**config.mk**
```make
export PLATFORM = ihp-sg13g2
export DESIGN_NAME = ps2_host_tx
export DESIGN_NICKNAME = d
export VERILOG_FILES = /design/src/rtl/ps2_host_tx.sv
export SDC_FILE = /design/constraint.sdc
export NUM_CORES = 1
export LEC_CHECK = 0
export CAP_MARGIN = 20
export CORE_MARGIN = 25
export CORE_UTILIZATION = 45
export CTS_CLUSTER_SIZE = 8
export DETAILED_ROUTE_END_ITERATION = 12
export DONT_BUFFER_PORTS = 1
export GPL_TIMING_DRIVEN = 0
export HOLD_SLACK_MARGIN = 0.03
export PLACE_DENSITY = 0.69
export SLEW_MARGIN = 0
export SYNTH_ARGS = -nofsm -noshare
export SYNTH_HDL_FRONTEND = slang
export SYNTH_SLANG_ARGS = --single-unit
```
**constraint.sdc**
```tcl
create_clock -name clk_100mHz -period 1.3 [get_ports clk_100mHz]
set_input_delay 0.26 -clock clk_100mHz [delete_from_list [all_inputs] [get_ports clk_100mHz]]
set_output_delay 0.26 -clock clk_100mHz [all_outputs]
set_load 0.005 [all_outputs]
```
**src/rtl/ps2_host_tx.sv**
```systemverilog
// PS/2 host-to-device transmitter: sends one command byte over the open-drain
// clock/data pair, exposing pull-low enables only; the top level builds the tri-states.
module ps2_host_tx #(
    parameter int INHIBIT_CYCLES = 10000,
    parameter int TIMEOUT_CYCLES = 2000000,
    parameter int FILTER_LEN     = 8
) (
    input  logic       clk_100mHz,
    input  logic       reset,
    input  logic [7:0] tx_data,
    input  logic       tx_valid,
    output logic       tx_ready,
    output logic       tx_done,
    output logic       tx_error,
    output logic       tx_noack,
    input  logic       ps2_clk_in,
    input  logic       ps2_data_in,
    output logic       ps2_clk_drive_low,
    output logic       ps2_data_drive_low,
    output logic       rx_inhibit
);

    // state     | meaning
    // IDLE      | lines released, ready for a byte
    // INHIBIT   | clock held low for INHIBIT_CYCLES
    // RTS       | start bit on data, clock released, waiting for first device fall
    // SHIFT     | data bits, parity and stop presented one per device fall
    // ACK       | waiting for fall 11 to sample the device ack
    // WAIT_IDLE | waiting for both lines high before reporting done
    typedef enum logic [2:0] {
        S_IDLE,
        S_INHIBIT,
        S_RTS,
        S_SHIFT,
        S_ACK,
        S_WAIT_IDLE
    } state_t;

    localparam int INH_W  = $clog2(INHIBIT_CYCLES + 1);
    localparam int TOUT_W = $clog2(TIMEOUT_CYCLES + 1);
    localparam int FLT_W  = $clog2(FILTER_LEN + 1);

    localparam logic [INH_W-1:0]  INH_LOAD  = INH_W'(INHIBIT_CYCLES - 1);
    localparam logic [TOUT_W-1:0] TOUT_LOAD = TOUT_W'(TIMEOUT_CYCLES - 1);
    localparam logic [FLT_W-1:0]  FLT_LAST  = FLT_W'(FILTER_LEN - 1);

    logic [1:0]        clk_sync_q;
    logic [1:0]        data_sync_q;
    logic              clk_filt_q;
    logic [FLT_W-1:0]  flt_cnt_q;
    logic              fall_q;

    state_t            state_q;
    logic [9:0]        byte_sh_q;
    logic [3:0]        bit_cnt_q;
    logic [INH_W-1:0]  inh_cnt_q;
    logic [TOUT_W-1:0] tout_cnt_q;
    logic              tx_ready_q;
    logic              tx_done_q;
    logic              tx_error_q;
    logic              tx_noack_q;
    logic              clk_drv_q;
    logic              data_drv_q;
    logic              rx_inhibit_q;

    // Lines idle high, so synchronizers and the filtered level reset to 1.
    always_ff @(posedge clk_100mHz) begin
        if (reset) begin
            clk_sync_q  <= 2'b11;
            data_sync_q <= 2'b11;
            clk_filt_q  <= 1'b1;
            flt_cnt_q   <= '0;
            fall_q      <= 1'b0;
        end else begin
            clk_sync_q  <= {clk_sync_q[0], ps2_clk_in};
            data_sync_q <= {data_sync_q[0], ps2_data_in};
            fall_q      <= 1'b0;
            if (clk_sync_q[1] == clk_filt_q) begin
                flt_cnt_q <= '0;
            end else if (flt_cnt_q == FLT_LAST) begin
                flt_cnt_q  <= '0;
                clk_filt_q <= clk_sync_q[1];
                fall_q     <= clk_filt_q;
            end else begin
                flt_cnt_q <= flt_cnt_q + 1'b1;
            end
        end
    end

    always_ff @(posedge clk_100mHz) begin
        if (reset) begin
            state_q      <= S_IDLE;
            byte_sh_q    <= '0;
            bit_cnt_q    <= '0;
            inh_cnt_q    <= '0;
            tout_cnt_q   <= '0;
            tx_ready_q   <= 1'b1;
            tx_done_q    <= 1'b0;
            tx_error_q   <= 1'b0;
            tx_noack_q   <= 1'b0;
            clk_drv_q    <= 1'b0;
            data_drv_q   <= 1'b0;
            rx_inhibit_q <= 1'b0;
        end else begin
            tx_done_q  <= 1'b0;
            tx_error_q <= 1'b0;
            tx_noack_q <= 1'b0;
            case (state_q)
                S_IDLE: begin
                    clk_drv_q    <= 1'b0;
                    data_drv_q   <= 1'b0;
                    rx_inhibit_q <= 1'b0;
                    tx_ready_q   <= 1'b1;
                    if (tx_valid && tx_ready_q) begin
                        // Frame tail after the start bit: data LSB first, odd parity, stop.
                        byte_sh_q    <= {1'b1, ~^tx_data, tx_data};
                        bit_cnt_q    <= '0;
                        inh_cnt_q    <= INH_LOAD;
                        tx_ready_q   <= 1'b0;
                        rx_inhibit_q <= 1'b1;
                        clk_drv_q    <= 1'b1;
                        state_q      <= S_INHIBIT;
                    end
                end
                S_INHIBIT: begin
                    if (inh_cnt_q == '0) begin
                        clk_drv_q  <= 1'b0;
                        data_drv_q <= 1'b1;
                        tout_cnt_q <= TOUT_LOAD;
                        bit_cnt_q  <= '0;
                        state_q    <= S_RTS;
                    end else begin
                        inh_cnt_q <= inh_cnt_q - 1'b1;
                    end
                end
                S_RTS, S_SHIFT: begin
                    if (fall_q) begin
                        // The stop bit shifts out as a 1, which releases the data line.
                        data_drv_q <= ~byte_sh_q[0];
                        byte_sh_q  <= {1'b1, byte_sh_q[9:1]};
                        bit_cnt_q  <= bit_cnt_q + 1'b1;
                        tout_cnt_q <= TOUT_LOAD;
                        state_q    <= (bit_cnt_q == 4'd9) ? S_ACK : S_SHIFT;
                    end else if (tout_cnt_q == '0) begin
                        tx_error_q   <= 1'b1;
                        clk_drv_q    <= 1'b0;
                        data_drv_q   <= 1'b0;
                        rx_inhibit_q <= 1'b0;
                        state_q      <= S_IDLE;
                    end else begin
                        tout_cnt_q <= tout_cnt_q - 1'b1;
                    end
                end
                S_ACK: begin
                    if (fall_q) begin
                        bit_cnt_q  <= bit_cnt_q + 1'b1;
                        tout_cnt_q <= TOUT_LOAD;
                        if (data_sync_q[1]) begin
                            tx_error_q   <= 1'b1;
                            tx_noack_q   <= 1'b1;
                            clk_drv_q    <= 1'b0;
                            data_drv_q   <= 1'b0;
                            rx_inhibit_q <= 1'b0;
                            state_q      <= S_IDLE;
                        end else begin
                            state_q <= S_WAIT_IDLE;
                        end
                    end else if (tout_cnt_q == '0) begin
                        tx_error_q   <= 1'b1;
                        clk_drv_q    <= 1'b0;
                        data_drv_q   <= 1'b0;
                        rx_inhibit_q <= 1'b0;
                        state_q      <= S_IDLE;
                    end else begin
                        tout_cnt_q <= tout_cnt_q - 1'b1;
                    end
                end
                S_WAIT_IDLE: begin
                    if (clk_sync_q[1] && data_sync_q[1]) begin
                        tx_done_q    <= 1'b1;
                        clk_drv_q    <= 1'b0;
                        data_drv_q   <= 1'b0;
                        rx_inhibit_q <= 1'b0;
                        state_q      <= S_IDLE;
                    end else if (tout_cnt_q == '0) begin
                        tx_error_q   <= 1'b1;
                        clk_drv_q    <= 1'b0;
                        data_drv_q   <= 1'b0;
                        rx_inhibit_q <= 1'b0;
                        state_q      <= S_IDLE;
                    end else begin
                        tout_cnt_q <= tout_cnt_q - 1'b1;
                    end
                end
                default: begin
                    clk_drv_q    <= 1'b0;
                    data_drv_q   <= 1'b0;
                    rx_inhibit_q <= 1'b0;
                    state_q      <= S_IDLE;
                end
            endcase
        end
    end

    assign tx_ready           = tx_ready_q;
    assign tx_done            = tx_done_q;
    assign tx_error           = tx_error_q;
    assign tx_noack           = tx_noack_q;
    assign ps2_clk_drive_low  = clk_drv_q;
    assign ps2_data_drive_low = data_drv_q;
    assign rx_inhibit         = rx_inhibit_q;

endmodule
```
==> results of run 1 <==
[tightest hold or removal path: cells and delay by family]
kind            cells  cell delay, ns
compound gates      2            0.10
simple gates        2            0.06
[sequential cells by signal, summed over array words and instances (netlist names)]
register            cells
tout_cnt_q             21
rx_inhibit              1
tx_done                 1
tx_noack                1
inh_cnt_q              14
clk_sync_q              2
tx_ready                1
byte_sh_q              10
clk_filt_q              1
tx_error                1
fall_q                  1
ps2_clk_drive_low       1
ps2_data_drive_low      1
data_sync_q             2
bit_cnt_q               4
state_q                 3
flt_cnt_q               4
[stage by stage]
stage | instances | area [sq um]
2_1_floorplan | 493 | 7200
3_5_place_dp | 515 | 7360
3_3_place_gp | 493 | 7200
6_report | 588 | 8430
5_1_grt | 588 | 8430
4_1_cts | 569 | 8180
[worst paths after layout]
| path | from | endpoint | slack, ns | depth (start not counted) |
|---|---|---|---|---|
| max | inh_cnt_q[8]$_SDFFE_PP0P_ | tout_cnt_q[8]$_SDFFE_PP0P_ | -0.20 | 10 |
| min reg2reg | clk_sync_q[0]$_SDFF_PP1_ | clk_sync_q[1]$_SDFF_PP1_ | 0.28 | 1 |
| max reg2reg | inh_cnt_q[8]$_SDFFE_PP0P_ | tout_cnt_q[8]$_SDFFE_PP0P_ | -0.20 | 10 |
| min | tx_data[5] | byte_sh_q[5]$_SDFFE_PP0P_ | 0.11 | 4 |
[layer usage]
layer   vias to the layer above  GRT usage  part of all wire
Metal5                        -          0                 0
Metal4                        0          0             0.044
Metal3                       97     0.0970              0.42
Metal2                     1506      0.151              0.53
Metal1                     1773          -                 -
[placed cells by master (no fill, tap or decap), types with 2 or more instances in the layout]
master and n:
a21o_1 3, o21ai_1 37, nor2_2 5, a22oi_1 5
or3_1 7, and2_1 5, a221oi_1 6, mux2_1 4
xor2_1 9, dfrbpq_2 6, nand4_1 7, nor2b_1 9
nor2b_2 2, nor4_1 7, tiehi 69, nor3_1 11
inv_1 23, nor2_1 41, buf_4 9, buf_8 25
a21oi_1 51, nor4_2 2, xnor2_1 9, or2_1 14
nand3_1 13, buf_1 61, nand2b_1 12, buf_2 10
dfrbpq_1 63, or4_1 4, nand3b_1 5, a21oi_2 4
nand2_1 41, dlygate4sd3_1 2, nor3_2 2
[cell usage after synthesis]
cell       n
nand4_1    7
buf_1     19
nand3b_1   5
dfrbpq_1  69
a21oi_1   54
and4_1     1
nand2b_1  12
a21o_2     1
nor4_2     1
o21ai_1   37
nor3_1    13
xor2_1     9
nand2_1   41
inv_1     13
or3_1      7
buf_8      1
buf_4      1
or4_1      4
or2_1     14
nor2b_1   11
and2_1     6
nor4_1     8
a21oi_2    1
nor2_1    46
nand3_1   13
a221oi_1   6
xnor2_1    9
buf_2      2
nand2_2    1
mux2_1     4
a21o_1     3
tiehi      1
a22oi_1    5
[cell type report]
cell class,count,area [sq um],area share
Multi-Input combinational cell,319,3120,0.370
Buffer,20,192,0.0228
Tie cell,69,501,0.0594
Clock inverter,11,59.9,0.00710
Sequential cell,69,3390,0.402
Timing Repair Buffer,66,673,0.0799
Inverter,13,72.6,0.00861
Clock buffer,21,421,0.0499
[repair_timing]
| action | in CTS | in global routing |
|---|---|---|
| setup endpoints to repair | 56 | 55 |
| hold buffers | 2 | 0 |
| pin swaps | 30 | 16 |
| resized for setup | 34 | 23 |
| setup buffers | 22 | 21 |
| endpoints found under the hold margin | 2 | 0 |
[cell families (layout without fill, tap and decap cells)]
kind of cell              count (synthesis)  in the layout  synth area share
and+or+nand+nor                         190            190             0.251
AOI/OAI and AO/OA                       107            107             0.154
DFF                                      69             69             0.505
buffers and inverters                    36            131            0.0395
xor gates and xnor gates                 18             18            0.0390
muxes                                     4              4            0.0108
other                                     1             69           0.00108
[power breakdown]
group          switching, mW  internal [mW]
logic                   2.09           1.85
clock network          0.613          0.987
registers              0.293           3.67
==> results.txt, run 1 <==
Outcome - complete, but fails checks
Failing checks - fanout limit, setup timing
CTS tree - built
Post-synthesis sequential area ratio - 0.505
Largest area contributor in the netlist - dfrbpq_1
First-pass GRT wire length - 20.3 mm
Placement Setup Slack - -0.710 ns
# port buffers - 0
Global placer's final weighted congestion - 0.458
DIE WIDTH - 172 microns
Row Count - 31
Core area - 0.0142 sq mm
Crit path kind - reg -> reg
HP Class - in -> reg
WL/cell - 22.0 microns
Fin util - 0.592
Drt total wl - 12.9 mm
Root Buffer - buf_4
Maximum vdd ir drop - 33700 uV
Area grow syn2layout - 25.8%
Global-route usage over all layers - 0.0606
RSZ-0062 raised after global routing - true
Power Dens Cells - 1130 mW/mm^2
CP delay by family, top - simple AND/OR/NAND/NOR gates
Critical Path RT - 1.52 ns
Synthesized cell area - 0.00670 sq mm
Synthesis-stage register bit count - 69
Initial antenna violation count - 0
Hold Slack - 0.110 ns
Crit path launch type - flop
Htree depth - 4
Post-route setup TNS - -4.83 ns
Worst-case clock buffer depth - 2
Power after layout - 9.49 mW
Crit-path cells - or4_1 > or4_1 > o21ai_1 > buf_4 > buf_8 > buf_8 > buf_8 > nand3_1 > xor2_1 > nor2_1
# Taps - 0
Metal2 wire length - 6.86 mm
Die area - 0.0296 sq mm
N_diodes - 0
Initial drt markers - 255
Die height - 172 microns
Synthesized area per cell - 15.8 sq um
Largest net degree at the start of global routing - 17
Starting Density - 0.471
Fin. max-slew vios - 0
CP Capture Type - flop
WL Metal3 - 5.49 mm
Sink Count - 69
Post-synth top area share - 0.505
Number of global-route vias before repair - 3283
Vias - 3376
Crit-path most repeated cell - buf_8
Final worst slack - -0.201 ns
Final period util - 1.15
Max Fanout on Critical Path - 8
Max_slew headroom - 0.903
Hold Violations, Final - 0
# IOs - 20
# fillers - 777
Fmax - 666 MHz
Slowest Stage Delay on Critical Path - 0.21 ns
Clk Latency, worst-skew pair - 0.34 ns
Final ANT Viol Nets - 0
Synthesized netlist cell count - 425
Drc violations - 0
Slowest cell on crit path - or4_1
Top cells by area, synth - dfrbpq_1, a21oi_1, o21ai_1
Maximum Capacitance Violations - 0
Worst-margin pin slew - 0.244 ns
Synth cell types - 33
Num CTS Buffers - 17
Leak Pwr - 404 nW
Final Setup Violations - 37
Nets@finish - 588
Clock skew - 0.00979 ns
Max-fanout violation count - 1
Count of buffer and inverter cells on the critical path - 4
Layout cell share with drive strength beyond 1 - 0.119
DP HPWL - 9.02 mm
Syn. warnings - 1
Min cycle time layout - 1.50 ns
Critical Path AT - 1.72 ns
First-pass iteration count of the detailed router - 4
DR WL Metal4 - 570 microns
Grt ovf - 0
Vias per cell - 5.74
Clock slew at reported path FFs - 0.03 ns
No activity file was read; power rests on OpenSTA's default activity.
==> run 2: changes to the inputs <==
- SETUP_SLACK_MARGIN: default -> 0.5
==> results.txt, run 2 (synthesis results as in run 1) <==
Grt ovf - 0 (unchanged)
Fin util - 0.679 (+0.0864)
Setup crit end - tout_cnt_q[20]$_SDFFE_PP0P_
Logic pwr share - 0.495 (+0.081)
Worst-case clock buffer depth - 2 (unchanged)
Drt total wl - 15.0 mm (+16%)
Final ANT Viol Nets - 0 (unchanged)
Critical Path AT - 1.75 ns (+0.03 ns)
Biggest register - tout_cnt_q
Area grow syn2layout - 44.2%
Global-route usage over all layers - 0.0680 (+0.00741)
Leak Pwr - 368 nW (-8.8%)
Reg-to-reg critical path startpoint - inh_cnt_q[8]$_SDFFE_PP0P_
Largest net degree at the start of global routing - 17 (unchanged)
Root Buffer - buf_4
First-pass iteration count of the detailed router - 4 (unchanged)
Layout cell share with drive strength beyond 1 - 0.228 (+0.109)
Worst Reg-to-Reg Cells - 8 (-2)
RSZ-0062 raised after global routing - true
Biggest regs - tout_cnt_q (21), inh_cnt_q (14), byte_sh_q (10)
DP HPWL - 9.20 mm (+1.9%)
Final worst slack - -0.243 ns (-0.0420 ns)
HP Class - in -> reg
Min cycle time layout - 1.54 ns (+0.0420 ns)
Final Setup Violations - 43 (+16%)
Power Dens Cells - 1160 mW/mm^2 (+2.6%)
Starting Density - 0.471 (unchanged)
Outcome - complete, but fails checks
Num CTS Buffers - 17 (unchanged)
Max-fanout violation count - 1 (unchanged)
Die height - 172 microns (unchanged)
Worst-margin pin slew - 0.273 ns (+0.0291 ns)
Final period util - 1.19 (+0.0323)
CTS tree - built
Core area - 0.0142 sq mm (unchanged)
Clock slew at reported path FFs - 0.04 ns (about the same)
Crit path kind - reg -> reg
Post-route setup TNS - -7.17 ns (-2.35 ns)
Max_slew headroom - 0.891 (-0.0116)
Clk Latency, worst-skew pair - 0.34 ns (about the same)
Hold Violations, Final - 0 (unchanged)
Reg2Reg Setup Slack - -0.24 ns (-0.04 ns)
Htree depth - 4 (unchanged)
DIE WIDTH - 172 microns (unchanged)
P_int - 7.65 mW (+18%)
Die area - 0.0296 sq mm (unchanged)
Maximum Capacitance Violations - 0 (unchanged)
Initial drt markers - 224 (-12%)
Number of global-route vias before repair - 3661 (+12%)
Most common cell after layout, fill and taps aside - buf_1
WL/cell - 23.6 microns (+7.5%)
Fmax - 648 MHz (-2.7%)
Failing checks - fanout limit, setup timing
Vias per cell - 5.69 (-0.97%)
Global placer's final weighted congestion - 0.458 (+0.11%)
Max reg flops - 21 (unchanged)
Vias - 3622 (+7.3%)
# IOs - 20 (unchanged)
First-pass GRT wire length - 22.9 mm (+13%)
Critical Path RT - 1.51 ns (about the same)
Crit path launch type - flop
N_diodes - 0 (unchanged)
Nets@finish - 637 (+8.3%)
# fillers - 638 (-18%)
# Taps - 0 (unchanged)
Maximum vdd ir drop - 18300 uV (-46%)
FF-to-FF End - tout_cnt_q[20]$_SDFFE_PP0P_
Crit-path cells - or4_1 > or4_1 > o21ai_1 > buf_4 > buf_16 > nand3b_1 > o21ai_1 > a21oi_1
# port buffers - 0 (unchanged)
Max Fanout on Critical Path - 6 (-2)
Slowest Stage Delay on Critical Path - 0.21 ns (about the same)
Row Count - 31 (unchanged)
Clk pwr share - 0.146 (-0.023)
Fin. max-slew vios - 0 (unchanged)
Net switching power - 3.51 mW (+17%)
Sink Count - 69 (unchanged)
Worst setup startpoint - inh_cnt_q[8]$_SDFFE_PP0P_
Drc violations - 0 (unchanged)
Commonest non-fill, non-tap cells in the layout - buf_1, tiehi, dfrbpq_1
Power after layout - 11.2 mW (+18%)
Switching Share - 0.314 (-0.000887)
Clock skew - 0.00864 ns (-0.00115 ns)
CP Capture Type - flop
Slowest cell on crit path - or4_1
Initial antenna violation count - 0 (unchanged)
Flop pwr share - 0.358 (-0.059)
## run 2: changes by cell type in the layout (fill, tap and decap cells not counted), sizes merged
| cell | before | now |
|---|---|---|
| buf | 105 | 154 |
## run 2: worst max-delay path, delay by kind of cell (launching register included)
kind            cells  cell delay (ns)
buf+inv             2             0.26
flops               1             0.19
simple gates        3             0.56
compound gates      3             0.41
## run 2: power by group through the flow
stage          Clock, mW  Sequential, mW  Combinational, mW
2_1_floorplan          0            3.90               2.56
3_3_place_gp           0            3.97               3.08
3_5_place_dp           0            3.99               3.26
4_1_cts             1.66            3.98               4.76
5_1_grt             1.76            4.04               5.96
6_report            1.63            4.00               5.53
## run 2: routing by layer
layer | GRT usage | vias up | routed length, microns
Metal2 | 0.177 | 1634 | 8200
Metal5 | 0 | - | 0
Metal1 | - | 1863 | -
Metal3 | 0.102 | 125 | 6100
Metal4 | 0.00261 | 0 | 735
## run 2: timing repair
item / CTS / global route
hold buffers: 2 / 0
pin swaps: 40 / 29
endpoints found under the setup margin: 65 / 67
resized for setup: 101 / 33
setup buffers: 59 / 29
cloned: 0 / 0
endpoints found under the hold margin: 2 / 0
## run 2: worst min path at each step
stage / startpoint / cells after the start / end / slack [ns]
floorplan: flt_cnt_q[3]$_SDFF_PP0_ / 1 / fall_q$_SDFF_PP0_ / 0.25
global placement: flt_cnt_q[3]$_SDFF_PP0_ / 1 / fall_q$_SDFF_PP0_ / 0.26
detailed placement: flt_cnt_q[3]$_SDFF_PP0_ / 1 / fall_q$_SDFF_PP0_ / 0.27
CTS: tx_data[4] / 4 / byte_sh_q[4]$_SDFFE_PP0P_ / 0.09
global route: tx_data[4] / 4 / byte_sh_q[4]$_SDFFE_PP0P_ / 0.08
finish: tx_data[1] / 4 / byte_sh_q[1]$_SDFFE_PP0P_ / 0.11
## run 2: cell type report
type	count	area, sq um	area share
tie cells	69	501	0.0519
inverters	13	72.6	0.00751
flip-flops and latches	69	3420	0.354
multi-input cells	319	3300	0.341
clock inverters	11	59.9	0.00620
repair buffers	112	1480	0.153
clock buffers	21	421	0.0436
plain buffers	23	410	0.0425
## run 2: stage by stage
stage	hold WS, ns	setup WS (ns)	area, sq um	std cells
final	0.109	-0.243	9660	637
after global routing	0.0818	-0.324	9660	637
after CTS	0.0936	-0.235	9220	608
after detailed placement	0.268	-0.665	7540	515
after global placement	0.265	-0.391	7380	493
after floorplan	0.253	-0.0946	7380	493
